### config.mk
export PLATFORM = asap7
export DESIGN_NAME = prg_loader
export DESIGN_NICKNAME = d
export VERILOG_FILES = /design/src/rtl/prg_loader.sv
export SDC_FILE = /design/constraint.sdc
export NUM_CORES = 1
export LEC_CHECK = 0
export BUFFER_PORTS_ARGS = -buffer_cell BUFx4_ASAP7_75t_R
export CAP_MARGIN = 10
export CORE_AREA = 1 1 18.6 18.8
export CORNER = BC
export CTS_CLUSTER_SIZE = 28
export DETAILED_ROUTE_END_ITERATION = 16
export DIE_AREA = 0 0 19.6 19.8
export PLACE_DENSITY = 0.49
export SETUP_SLACK_MARGIN = 2.0
export SLEW_MARGIN = 10
export SYNTH_ARGS = -nofsm -noshare
export SYNTH_HDL_FRONTEND = slang
export SYNTH_SLANG_ARGS = --single-unit
### constraint.sdc
# times in ps, capacitances in fF
create_clock -name clk_sys -period 240 [get_ports clk_sys]
set_input_delay 12 -clock clk_sys [delete_from_list [all_inputs] [get_ports clk_sys]]
set_output_delay 12 -clock clk_sys [all_outputs]
set_load 2 [all_outputs]
### src/rtl/prg_loader.sv
`timescale 1ns/1ps
// prg_loader: download engine between the data_io byte stream and a memory
// write port. PRG mode takes a 2-byte little-endian load address from the
// stream; raw mode loads at raw_base. Payload bytes go through a small FIFO
// and are written under a req/ack handshake. After the download, the final
// end address can be written into a list of zero-page pointer pairs.
// Optional build macro: PRG_LOADER_CHKSUM_EN adds the chksum output
// (modulo-256 sum of the payload bytes written).
module prg_loader #(
    parameter int                 AW       = 16,
    parameter int                 NPTR     = 4,
    parameter logic [NPTR*AW-1:0] PTR_LIST = {16'h00ae, 16'h0031, 16'h002f, 16'h002d},
    parameter int                 DEPTH    = 4
) (
    input  logic          clk_sys,
    input  logic          reset_n,
    input  logic          dl_active,
    input  logic          dl_mode,
    input  logic [AW-1:0] raw_base,
    input  logic          inject_en,
    input  logic          in_wr,
    input  logic [7:0]    in_data,
    output logic          out_wr,
    output logic [AW-1:0] out_addr,
    output logic [7:0]    out_data,
    input  logic          out_ack,
    output logic          busy,
    output logic          done,
    output logic          overflow,
    output logic [AW-1:0] end_addr
`ifdef PRG_LOADER_CHKSUM_EN
    ,
    output logic [7:0]    chksum
`endif
);

    localparam int PW = $clog2(DEPTH);
    localparam int CW = PW + 1;
    localparam int IW = (NPTR > 1) ? $clog2(NPTR) : 1;

    typedef enum logic [2:0] {
        ST_IDLE,
        ST_HDR_LO,
        ST_HDR_HI,
        ST_DATA,
        ST_DRAIN,
        ST_INJ,
        ST_DONE
    } state_t;

    state_t          state_q, state_d;
    logic            dl_prev_q;
    logic            inject_q, inject_d;
    logic [AW-1:0]   cur_q, cur_d;
    logic [AW-1:0]   end_q, end_d;
    logic            ovf_q, ovf_d;
    logic            wr_q, wr_d;
    logic [AW-1:0]   addr_q, addr_d;
    logic [7:0]      data_q, data_d;
    logic [IW-1:0]   idx_q, idx_d;
    logic            hi_q, hi_d;
`ifdef PRG_LOADER_CHKSUM_EN
    logic [7:0]      sum_q, sum_d;
`endif

    // FIFO storage and pointers
    logic [7:0]      fifo_q [DEPTH];
    logic [PW-1:0]   rd_ptr_q, rd_ptr_d;
    logic [PW-1:0]   wr_ptr_q, wr_ptr_d;
    logic [CW-1:0]   cnt_q, cnt_d;
    logic [PW-1:0]   rd_base, wr_base;
    logic [CW-1:0]   cnt_base;
    logic            full_base;
    logic            push_req, push_ok;
    logic            pop, fifo_clr;
    logic            fifo_empty;
    logic [7:0]      fifo_head;
    logic            dl_rise;

    assign dl_rise    = dl_active && !dl_prev_q;
    assign push_req   = in_wr && dl_active;
    assign fifo_empty = (cnt_q == '0);
    assign fifo_head  = fifo_q[rd_ptr_q];

    // Control FSM: header parse, payload writes, pointer injection, restart.
    always_comb begin
        // NOTE: every signal driven here gets a default first, so no path
        // leaves one unassigned and no latch is inferred.
        state_d  = state_q;
        inject_d = inject_q;
        cur_d    = cur_q;
        end_d    = end_q;
        wr_d     = wr_q;
        addr_d   = addr_q;
        data_d   = data_q;
        idx_d    = idx_q;
        hi_d     = hi_q;
        pop      = 1'b0;
        fifo_clr = 1'b0;
`ifdef PRG_LOADER_CHKSUM_EN
        sum_d    = sum_q;
`endif

        case (state_q)
            ST_IDLE: begin
            end

            ST_HDR_LO: begin
                if (!fifo_empty) begin
                    pop        = 1'b1;
                    cur_d      = '0;
                    cur_d[7:0] = fifo_head;
                    state_d    = ST_HDR_HI;
                end else if (!dl_active) begin
                    state_d = ST_DRAIN;
                end
            end

            ST_HDR_HI: begin
                if (!fifo_empty) begin
                    pop         = 1'b1;
                    cur_d[15:8] = fifo_head;
                    state_d     = ST_DATA;
                end else if (!dl_active) begin
                    state_d = ST_DRAIN;
                end
            end

            ST_DATA, ST_DRAIN: begin
                if (wr_q) begin
                    if (out_ack) begin
                        wr_d  = 1'b0;
                        pop   = 1'b1;
                        cur_d = cur_q + AW'(1);
                        end_d = cur_q + AW'(1);
`ifdef PRG_LOADER_CHKSUM_EN
                        sum_d = sum_q + data_q;
`endif
                    end
                end else if (!fifo_empty) begin
                    wr_d   = 1'b1;
                    addr_d = cur_q;
                    data_d = fifo_head;
                end else if (state_q == ST_DRAIN) begin
                    state_d = (inject_q && (NPTR > 0)) ? ST_INJ : ST_DONE;
                end
                if ((state_q == ST_DATA) && !dl_active) begin
                    state_d = ST_DRAIN;
                end
            end

            ST_INJ: begin
                if (wr_q) begin
                    if (out_ack) begin
                        wr_d = 1'b0;
                        if (hi_q) begin
                            hi_d = 1'b0;
                            if (idx_q == IW'(NPTR - 1)) begin
                                state_d = ST_DONE;
                            end else begin
                                idx_d = idx_q + IW'(1);
                            end
                        end else begin
                            hi_d = 1'b1;
                        end
                    end
                end else begin
                    wr_d   = 1'b1;
                    addr_d = PTR_LIST[int'(idx_q) * AW +: AW] + AW'(hi_q);
                    data_d = hi_q ? end_q[15:8] : end_q[7:0];
                end
            end

            ST_DONE: begin
                state_d = ST_IDLE;
            end

            default: begin
                state_d = ST_IDLE;
            end
        endcase

        // A new download start wins over everything, including an active
        // transfer: the pending request and buffered bytes are discarded.
        if (dl_rise) begin
            fifo_clr = 1'b1;
            pop      = 1'b0;
            wr_d     = 1'b0;
            idx_d    = '0;
            hi_d     = 1'b0;
            inject_d = inject_en;
            state_d  = dl_mode ? ST_DATA : ST_HDR_LO;
            cur_d    = dl_mode ? raw_base : '0;
            end_d    = dl_mode ? raw_base : '0;
`ifdef PRG_LOADER_CHKSUM_EN
            sum_d    = '0;
`endif
        end
    end

    // FIFO bookkeeping: clear on restart, push/pop, overflow on dropped byte.
    always_comb begin
        rd_base   = fifo_clr ? '0 : rd_ptr_q;
        wr_base   = fifo_clr ? '0 : wr_ptr_q;
        cnt_base  = fifo_clr ? '0 : cnt_q;
        full_base = (cnt_base == CW'(DEPTH));
        push_ok   = push_req && (!full_base || pop);
        rd_ptr_d  = rd_base + PW'(pop);
        wr_ptr_d  = wr_base + PW'(push_ok);
        cnt_d     = cnt_base + CW'(push_ok) - CW'(pop);
        ovf_d     = fifo_clr ? 1'b0 : ovf_q;
        if (push_req && full_base && !pop) begin
            ovf_d = 1'b1;
        end
    end

    // State and datapath registers.
    always_ff @(posedge clk_sys or negedge reset_n) begin
        // NOTE: sequential state uses non-blocking assignments so every flop
        // samples the pre-edge values regardless of statement order.
        if (!reset_n) begin
            state_q   <= ST_IDLE;
            dl_prev_q <= 1'b0;
            inject_q  <= 1'b0;
            cur_q     <= '0;
            end_q     <= '0;
            ovf_q     <= 1'b0;
            wr_q      <= 1'b0;
            addr_q    <= '0;
            data_q    <= '0;
            idx_q     <= '0;
            hi_q      <= 1'b0;
            rd_ptr_q  <= '0;
            wr_ptr_q  <= '0;
            cnt_q     <= '0;
`ifdef PRG_LOADER_CHKSUM_EN
            sum_q     <= '0;
`endif
        end else begin
            state_q   <= state_d;
            dl_prev_q <= dl_active;
            inject_q  <= inject_d;
            cur_q     <= cur_d;
            end_q     <= end_d;
            ovf_q     <= ovf_d;
            wr_q      <= wr_d;
            addr_q    <= addr_d;
            data_q    <= data_d;
            idx_q     <= idx_d;
            hi_q      <= hi_d;
            rd_ptr_q  <= rd_ptr_d;
            wr_ptr_q  <= wr_ptr_d;
            cnt_q     <= cnt_d;
`ifdef PRG_LOADER_CHKSUM_EN
            sum_q     <= sum_d;
`endif
        end
    end

    // FIFO byte storage.
    always_ff @(posedge clk_sys) begin
        // NOTE: the storage array has no reset; the count and pointers are
        // reset, so stale contents are never read.
        if (push_ok) begin
            fifo_q[wr_base] <= in_data;
        end
    end

    assign out_wr   = wr_q;
    assign out_addr = addr_q;
    assign out_data = data_q;
    assign busy     = (state_q != ST_IDLE) && (state_q != ST_DONE);
    assign done     = (state_q == ST_DONE);
    assign overflow = ovf_q;
    assign end_addr = end_q;
`ifdef PRG_LOADER_CHKSUM_EN
    assign chksum   = sum_q;
`endif

endmodule

==> results.py, run 1 <==
metrics = {
    "cts": {
        "cts_tree": "built",
        "clk_pin_slew_worst_paths_ps": 25,
        "cts-htree-levels": 3,
        "cts-root-buf": "BUFx4",
        "clkLatencyLatePin_ps": 52,
        "cts_buffers": 9,
        "cts_sinks": 105,
        "clockBufferDepth": 2,
    },
    "synth": {
        "synth_commonest_cells": "NAND2x1, INVx1, OA21x2, DFFASRHQNx1, BUFx2",
        "synth_seq_cells": 105,
        "synthFlopType": "DFFASRHQNx1",
        "ys_warn_count": 1,
        "synth.area.top_cells": "DFFASRHQNx1, DFFHQNx1, NAND2x1, OA21x2, OA211x2",
        "netlist_instances": 679,
        "synth.avg_cell_area_um2": 0.134,
        "synth_async_sr_flop_share_pct": 69.5,
        "yosysMostFrequentCell": "NAND2x1",
        "synth_area_um2": 91.0,
        "synth_area_leader_cell": "DFFASRHQNx1",
        "ys_types": 40,
        "seq_area_frac_synth_pct": 40.6,
        "synth_top_area_share_pct": 30.4,
    },
    "sta": {
        "fmax_mhz": 4300,
        "timing_hold_violations_final": 0,
        "max_slew.worst_pin.slew_ps": 140,
        "fin_skew_ps": 4.74,
        "final.setup.worst_slack_ps": 7.45,
        "rsz0062_at_grt": "false",
        "max-slew-margin-rel_pct": 56.2,
        "slew_viol_final": 0,
        "post-route-min-period_ps": 233,
        "setup_viol": 0,
        "finalCritPeriodShare_pct": 96.9,
    },
    "floorplan": {
        "core-area_um2": 308,
        "fp.dieW_um": 19.6,
        "start_util_pct": 29.6,
        "die-area_um2": 388,
        "die_h_um": 19.8,
        "io-pin-count": 75,
        "rows": 65,
    },
    "global_routing": {
        "grt_pass1_vias": 6344,
        "grt_max_degree": 63,
        "grt_pass1_wl_um": 3520,
        "gr-total-overflow": 0,
        "grt_usage_pct": 7.28,
    },
    "critical_path": {
        "endpoint_kind": "flip-flop",
        "required_ps": 280,
        "cp-start-kind": "flip-flop",
        "worstPathArrival_ps": 272,
        "worstPathMaxFanout": 17,
        "worstSetupPathType": "flip-flop to flip-flop",
    },
    "place": {
        "portBuffers": 74,
        "place_ws_ps": 5.05,
        "dp_hpwl_um": 1680,
        "gp_congestion": 0.550,
    },
    "routing": {
        "via_count": 7027,
        "drt-initial-drc-count": 149,
        "wl_per_cell_um": 2.28,
        "ant_nets": 0,
        "wl_um": 2340,
        "dr.pass1.iters": 5,
        "via_per_inst": 6.87,
        "drc": 0,
    },
    "final_layout": {
        "n_fill_cell": 1566,
        "nNetsFinal": 919,
        "finish.utilization_pct": 36.6,
        "syn2layout_area_growth_pct": 24.0,
        "antenna_cells": 0,
        "drive_gt1_share_pct": 41.8,
    },
    "pwr": {
        "p_leak_nw": 63.6,
        "ir_drop_v": 0.00768,
        "p_per_area_mw_per_mm2": 39500,
    },
    "run_status": {
        "outcome": "finished clean",
    },
    "hold_path": {
        "hold_class": "primary input to flip-flop",
    },
    "run": {
        "drv_cap": 0,
    },
}
registers in the layout, indices dropped and copies added (netlist names):
register and cells:
inject_q 1, hi_q 1, out_wr 1, state_q 3, idx_q 2, overflow 1
wr_ptr_q 2, out_addr 16, fifo_q 32, cnt_q 3, end_addr 16, cur_q 16
dl_prev_q 1, out_data 8, rd_ptr_q 2
per-layer routing:
metal / wire, µm / up-vias / GRT usage, % / share of wire (%)
M7: 0 / - / 0 / 0
M6: 0 / 0 / 0 / 0
M5: 42 / 0 / 1.13 / 1.8
M4: 124 / 45 / 1.64 / 5.3
M3: 1130 / 288 / 14.8 / 48
M2: 1040 / 4011 / 17.7 / 45
M1: - / 2683 / - / -
area by class of cell:
cell class	count	area, µm²	share of cell area (%)
multi-input combinational	453	47.5	42.1
sequential	105	37.0	32.8
clock buffer	11	1.22	1.09
clock inverter	5	0.962	0.853
timing repair buffer	172	16.0	14.1
inverter	74	3.25	2.88
tie	73	3.19	2.83
tap	130	3.79	3.36
power by group:
group	internal [mW]	switching, mW
registers	1.11	0.202
clock network	0.143	0.254
logic	1.43	1.31
kinds of logic (layout without fill, tap and decap cells):
| group | after synthesis | in the layout | synth area share [%] |
|---|---|---|---|
| DFF | 105 | 105 | 40.6 |
| AOI/OAI and AO/OA | 224 | 225 | 27.8 |
| and+or+nand+nor | 211 | 211 | 21.1 |
| buffers and inverters | 121 | 262 | 7.42 |
| other | 1 | 73 | 0.0480 |
| xor gates and xnor gates | 17 | 17 | 2.99 |
placed cells by master (no fill, tap or decap), types with 3 or more instances in the layout:
cell type	n
OR2x4	3
OA211x2	37
AO31x2	4
AOI21x1	13
XOR2x2	7
AND3x1	24
DFFASRHQNx1	73
BUFx3	36
OR2x2	13
DFFHQNx1	32
AO32x1	11
OR4x2	3
TIEHIx1	73
OAI22x1	4
BUFx4	83
OA21x2	74
BUFx2	53
NAND2x1	87
XNOR2x2	10
AO21x1	42
AO221x1	13
OAI21x1	15
OR3x1	17
AND2x2	22
NOR2x1	20
OR4x1	7
INVx1	73
AND4x1	3
AO222x2	3
AOI22x1	5
BUFx6f	10
stage by stage:
| stage | instance area [µm²] | setup TNS, ps | power [mW] | std cells | hold slack [ps] |
|---|---|---|---|---|---|
| 2_1_floorplan | 94.3 | -7.52 | 3.43 | 751 | -4.90 |
| 3_3_place_gp | 107 | 0 | 4.04 | 953 | 27.3 |
| 3_5_place_dp | 107 | 0 | 4.04 | 953 | 27.1 |
| 4_1_cts | 113 | 0 | 4.46 | 1021 | 0.499 |
| 5_1_grt | 113 | 0 | 4.62 | 1023 | 0.203 |
| 6_report | 113 | 0 | 4.45 | 1023 | 2.25 |
worst paths after layout:
kind                                end  cells after the start  slack (ps)          from
max                        out_addr[13]                      7           7    state_q[1]
min                           cur_q[11]                      5           2  raw_base[11]
max in group asynchronous      cnt_q[0]                      5         168       reset_n
min in group asynchronous   out_addr[0]                      4          11       reset_n
max reg2reg                out_addr[13]                      7           7    state_q[1]
min reg2reg                out_addr[14]                      1          39  out_addr[14]
what timing repair did:
action | CTS | global route
cloned | 0 | 1
setup endpoints to repair | 1 | 4
setup buffers | 1 | 0
hold buffers | 51 | 1
hold endpoints to repair | 138 | 1
gates resized for setup | 0 | 0
critical path: stages, from the launching register on:
cell and delay, ps:
DFFASRHQNx1 53, BUFx6f 20, OR3x2 30, AND2x2 25, OA211x2 33, BUFx6f 22, OAI21x1 9, OA21x2 17
Power figures use the tool's default switching activity.
==> run 2, diff against run 1 <==
--- a/config.mk
+++ b/config.mk
@@ -5,7 +5,7 @@
 export SDC_FILE = /design/constraint.sdc
 export NUM_CORES = 1
 export LEC_CHECK = 0
-export BUFFER_PORTS_ARGS = -buffer_cell BUFx4_ASAP7_75t_R
+export BUFFER_PORTS_ARGS = -buffer_cell BUFx2_ASAP7_75t_R
 export CAP_MARGIN = 10
 export CORE_AREA = 1 1 18.6 18.8
 export CORNER = BC
==> results.py, run 2 (same netlist as run 1, synthesis figures left out) <==
metrics = {
    "routing": {
        "via_count": 7168,
        "wl_m4_um": 128,
        "ant_nets": 0,
        "wl_per_cell_um": 2.22,
        "drt-initial-drc-count": 130,
        "via_per_inst": 6.78,
        "m3_length_um": 1140,
        "drt-m2-wl_um": 1030,
        "dr.pass1.iters": 4,
        "wl_um": 2340,
        "drc": 0,
    },
    "global_routing": {
        "grt_pass1_wl_um": 3530,
        "gr-total-overflow": 0,
        "grt_pass1_vias": 6421,
        "grt_max_degree": 62,
        "grt_usage_pct": 7.27,
    },
    "floorplan": {
        "rows": 65,
        "io-pin-count": 75,
        "core-area_um2": 308,
        "start_util_pct": 29.6,
        "die-area_um2": 388,
        "fp.dieW_um": 19.6,
        "die_h_um": 19.8,
    },
    "final_layout": {
        "final_common_cell": "BUFx2",
        "finalInstanceArea_um2": 114,
        "nNetsFinal": 953,
        "final_cell_mix": "BUFx2, NAND2x1, OA21x2",
        "antenna_cells": 0,
        "final_cells": 1057,
        "drive_gt1_share_pct": 44.0,
        "syn2layout_area_growth_pct": 25.3,
        "top_register": "fifo_q",
        "n_fill_cell": 1563,
        "largest_register_ff_count": 32,
    },
    "place": {
        "dp_hpwl_um": 1650,
        "dp.cells": 952,
        "dpl_cell_area_um2": 104,
        "portBuffers": 74,
        "place_ws_ps": 4.20,
        "gp_congestion": 0.555,
    },
    "cts": {
        "cts-root-buf": "BUFx4",
        "cts-htree-levels": 3,
        "cts_sinks": 105,
        "cts_buffers": 9,
        "clkLatencyLatePin_ps": 52,
        "cts_tree": "built",
        "clockBufferDepth": 2,
        "clk_pin_slew_worst_paths_ps": 25,
    },
    "pwr": {
        "p_leak_nw": 64.4,
        "ir_drop_v": 0.00869,
        "p_total_mw": 4.46,
        "p_per_area_mw_per_mm2": 39100,
    },
    "sta": {
        "final.setup.worst_slack_ps": 4.86,
        "setup_viol": 0,
        "max_slew.worst_pin.slew_ps": 144,
        "slew_viol_final": 0,
        "post-route-min-period_ps": 235,
        "tns_ps": 0,
        "fin_skew_ps": 4.25,
        "timing_hold_violations_final": 0,
        "max-slew-margin-rel_pct": 55.0,
        "finalCritPeriodShare_pct": 98.0,
        "fmax_mhz": 4250,
        "rsz0062_at_grt": "true",
    },
    "critical_path": {
        "reg2reg_slack_ps": 5,
        "cp-start-kind": "flip-flop",
        "rr_worst_depth": 7,
        "endpoint_kind": "flip-flop",
        "r2r_start": "state_q[1]",
        "cp-endpoint": "out_addr[13]",
        "worstPathArrival_ps": 276,
        "r2r_end": "out_addr[13]",
        "worstSetupPathType": "flip-flop to flip-flop",
        "worstPathMaxFanout": 22,
        "required_ps": 281,
        "crit_start": "state_q[1]",
    },
    "run": {
        "drv_cap": 0,
    },
    "run_status": {
        "outcome": "finished clean",
    },
    "hold_path": {
        "hold_class": "primary input to asynchronous set/reset pin",
    },
}
[run 2: changes by cell type in the layout (fill, tap and decap cells not counted), moves of 2 or more]
| cell | change |
|---|---|
| BUFx2 | +98 |
| BUFx4 | -74 |
| BUFx3 | +9 |
| BUFx24 | +2 |
| INVx5 | -2 |
[run 2: final cells by class]
class | instances | area [µm²] | area share (%)
multi-input cells | 453 | 47.7 | 41.8
flip-flops and latches | 105 | 37.0 | 32.4
repair buffers | 206 | 16.4 | 14.4
well taps | 130 | 3.79 | 3.32
inverters | 74 | 3.25 | 2.85
tie cells | 73 | 3.19 | 2.80
clock buffers | 12 | 1.91 | 1.67
clock inverters | 4 | 0.802 | 0.703
[run 2: worst max-delay path: stages, from the launching register on]
cell and delay, ps:
DFFASRHQNx1 55, BUFx3 19, OR3x2 30, AND2x2 24, OA211x2 32, BUFx6f 21
OAI21x1 12, OA21x2 18
[run 2: worst min-delay path by stage]
stage,startpoint,end,slack [ps],depth (start not counted)
after CTS,in_data[3],fifo_q[1][3],0.1,4
after global placement,reset_n,out_addr[1],17,1
after global routing,in_data[2],fifo_q[3][2],0.2,4
after floorplan,reset_n,cnt_q[0],-5,0
after detailed placement,reset_n,out_addr[0],18,1
final,reset_n,hi_q,2,5
[run 2: report_power, final]
group          leakage (nW)  internal [mW]  total [mW]  switching, mW
combinational          49.5           1.36        2.67           1.31
clock                  2.00          0.226       0.475          0.248
sequential             12.9           1.11        1.32          0.204
[run 2: routing by layer]
| layer | GRT usage, % | share of wire (%) | vias to the layer above |
|---|---|---|---|
| M2 | 17.7 | 44 | 4065 |
| M3 | 14.9 | 49 | 309 |
| M1 | - | - | 2751 |
| M4 | 1.41 | 5.5 | 43 |
| M6 | 0 | 0 | 0 |
| M7 | 0 | 0 | - |
| M5 | 1.25 | 1.9 | 0 |
[run 2: metrics by stage]
| stage | util [%] | hold WS, ps |
|---|---|---|
| after floorplan | - | -4.90 |
| after global placement | 33.9 | 17.5 |
| after detailed placement | 33.9 | 17.7 |
| after CTS | 36.6 | 0.121 |
| after global routing | 37.0 | 0.178 |
| final | 37.0 | 2.07 |
[run 2: repair_timing]
item / 4_1_cts / 5_1_grt
gates resized for setup: 0 / 2
endpoints found under the setup margin: 1 / 15
hold buffers: 77 / 0
endpoints found under the hold margin: 77 / 0
pin swaps: 0 / 1
setup buffers: 1 / 10
gates cloned: 0 / 1
==> run 3, diff against run 2 <==
--- a/config.mk
+++ b/config.mk
@@ -13,7 +13,7 @@
 export DETAILED_ROUTE_END_ITERATION = 16
 export DIE_AREA = 0 0 19.6 19.8
 export PLACE_DENSITY = 0.49
-export SETUP_SLACK_MARGIN = 2.0
+export SETUP_SLACK_MARGIN = 30.0
 export SLEW_MARGIN = 10
 export SYNTH_ARGS = -nofsm -noshare
 export SYNTH_HDL_FRONTEND = slang
==> results.py, run 3 (same netlist as run 1, synthesis figures left out) <==
metrics = {
    "floorplan": {
        "start_util_pct": 29.6,
        "die_h_um": 19.8,
        "io-pin-count": 75,
        "core-area_um2": 308,
        "die-area_um2": 388,
        "rows": 65,
        "fp.dieW_um": 19.6,
    },
    "critical_path": {
        "worstSetupPathType": "flip-flop to flip-flop",
        "critical-path-max-stage-delay_ps": 46,
        "endpoint_kind": "flip-flop",
        "worstPathArrival_ps": 265,
        "required_ps": 278,
        "worstPathCellList": "OR3x2, OR4x2, OR4x2, OR5x1, OA211x2, OAI22x1",
        "cp_common_cell": "OR4x2",
        "critical-path-top-delay-family": "simple AND/OR/NAND/NOR gates",
        "cp-start-kind": "flip-flop",
        "worstPathMaxFanout": 6,
        "crit_start": "cur_q[0]",
        "crit_buf_inv": 0,
        "reg2reg_slack_ps": 13,
        "r2r_start": "cur_q[0]",
        "crit_slowest_cell": "DFFASRHQNx1",
    },
    "routing": {
        "dr.pass1.iters": 4,
        "drc": 0,
        "drt-initial-drc-count": 214,
        "via_count": 7357,
        "via_per_inst": 6.80,
        "ant_nets": 0,
        "m3_length_um": 1210,
        "wl_m4_um": 164,
        "wl_per_cell_um": 2.27,
        "drt-m2-wl_um": 1020,
        "wl_um": 2460,
    },
    "cts": {
        "cts-root-buf": "BUFx4",
        "cts_buffers": 9,
        "cts_tree": "built",
        "clk_pin_slew_worst_paths_ps": 25,
        "clkLatencyLatePin_ps": 51,
        "cts_sinks": 105,
        "cts-htree-levels": 3,
        "clockBufferDepth": 2,
    },
    "final_layout": {
        "final_cells": 1082,
        "largest_register_ff_count": 32,
        "final_cell_mix": "BUFx2, NAND2x1, OA21x2",
        "syn2layout_area_growth_pct": 29.9,
        "drive_gt1_share_pct": 46.7,
        "antenna_cells": 0,
        "finish.utilization_pct": 38.4,
        "top_register": "fifo_q",
        "final_common_cell": "BUFx2",
        "nNetsFinal": 978,
        "n_fill_cell": 1619,
    },
    "sta": {
        "finalCritPeriodShare_pct": 94.6,
        "setup_viol": 0,
        "timing_hold_violations_final": 0,
        "fin_skew_ps": 4.30,
        "rsz0062_at_grt": "true",
        "max-slew-margin-rel_pct": 70.7,
        "slew_viol_final": 0,
        "fin_hold_ws_ps": 1.67,
        "tns_ps": 0,
        "max_slew.worst_pin.slew_ps": 93.7,
        "post-route-min-period_ps": 227,
        "fmax_mhz": 4410,
    },
    "global_routing": {
        "gr-total-overflow": 0,
        "grt_pass1_vias": 6552,
        "grt_pass1_wl_um": 3660,
        "grt_max_degree": 60,
        "grt_usage_pct": 7.67,
    },
    "hold_path": {
        "min_from": "raw_base[10]",
        "hold_class": "primary input to flip-flop",
    },
    "place": {
        "portBuffers": 74,
        "dp_hpwl_um": 1640,
        "dp.cells": 950,
        "gp_congestion": 0.573,
    },
    "pwr": {
        "ir_drop_v": 0.00671,
        "p_per_area_mw_per_mm2": 40000,
        "p_total_mw": 4.73,
        "p_leak_nw": 69.1,
    },
    "run": {
        "drv_cap": 0,
    },
    "run_status": {
        "outcome": "finished clean",
    },
}
==> run 3: cell count changes in the layout (fill, tap and decap cells not counted), moves of 3 or more <==
| cell | delta |
|---|---|
| AND2x2 | -3 |
| AND2x4 | +3 |
| AO31x2 | +3 |
| BUFx2 | -6 |
| BUFx3 | +7 |
| BUFx6f | +15 |
| NAND2x1 | -3 |
| NAND2x2 | +3 |
==> run 3: timing repair <==
action | CTS | global route
setup buffers | 26 | 10
hold endpoints to repair | 80 | 9
gates resized for setup | 35 | 13
pin swaps | 27 | 19
hold buffers | 67 | 4
endpoints found under the setup margin | 92 | 85
gates cloned | 9 | 0
==> run 3: power by group <==
group          switching, mW  internal, mW
sequential             0.201          1.11
combinational           1.42          1.58
clock                  0.249         0.175
==> run 3: path summary, 6_finish.rpt <==
check / endpoint / cells past startpoint
setup reg to reg: cur_q[15] / 6
setup / recovery: cur_q[15] / 6
min in group asynchronous: out_addr[7] / 5
max in group asynchronous: end_addr[13] / 5
hold / removal: end_addr[10] / 4
hold reg to reg: out_addr[12] / 1
==> run 3: cell type report <==
class                           instances  area [µm²]  area share (%)
Multi-Input combinational cell        457        49.2            41.6
Sequential cell                       105        37.0            31.3
Timing Repair Buffer                  227        19.6            16.5
Tap cell                              130        3.79            3.21
Inverter                               74        3.31            2.80
Tie cell                               73        3.19            2.70
Clock buffer                           11        1.47            1.25
Clock inverter                          5       0.714           0.604
==> run 3: layer usage <==
metal / global-route usage, % / up-vias / part of all wire (%)
M1: - / 2813 / -
M2: 18.0 / 4135 / 42
M3: 15.9 / 350 / 49
M4: 1.41 / 59 / 6.7
M5: 1.83 / 0 / 2.6
M6: 0 / 0 / 0
M7: 0 / - / 0
==> run 3: through the flow <==
step	instance area [µm²]	setup slack, ps
floorplan	95.7	-6.62
global placement	104	11.6
detailed placement	104	8.70
CTS	117	11.9
global route	118	9.75
finish	118	13.1
==> run 3: worst reg2reg max path, stage by stage (launching register included) <==
cell and delay, ps:
DFFASRHQNx1 46, OR3x2 34, OR4x2 36, OR4x2 33, OR5x1 27, OA211x2 29, OAI22x1 9
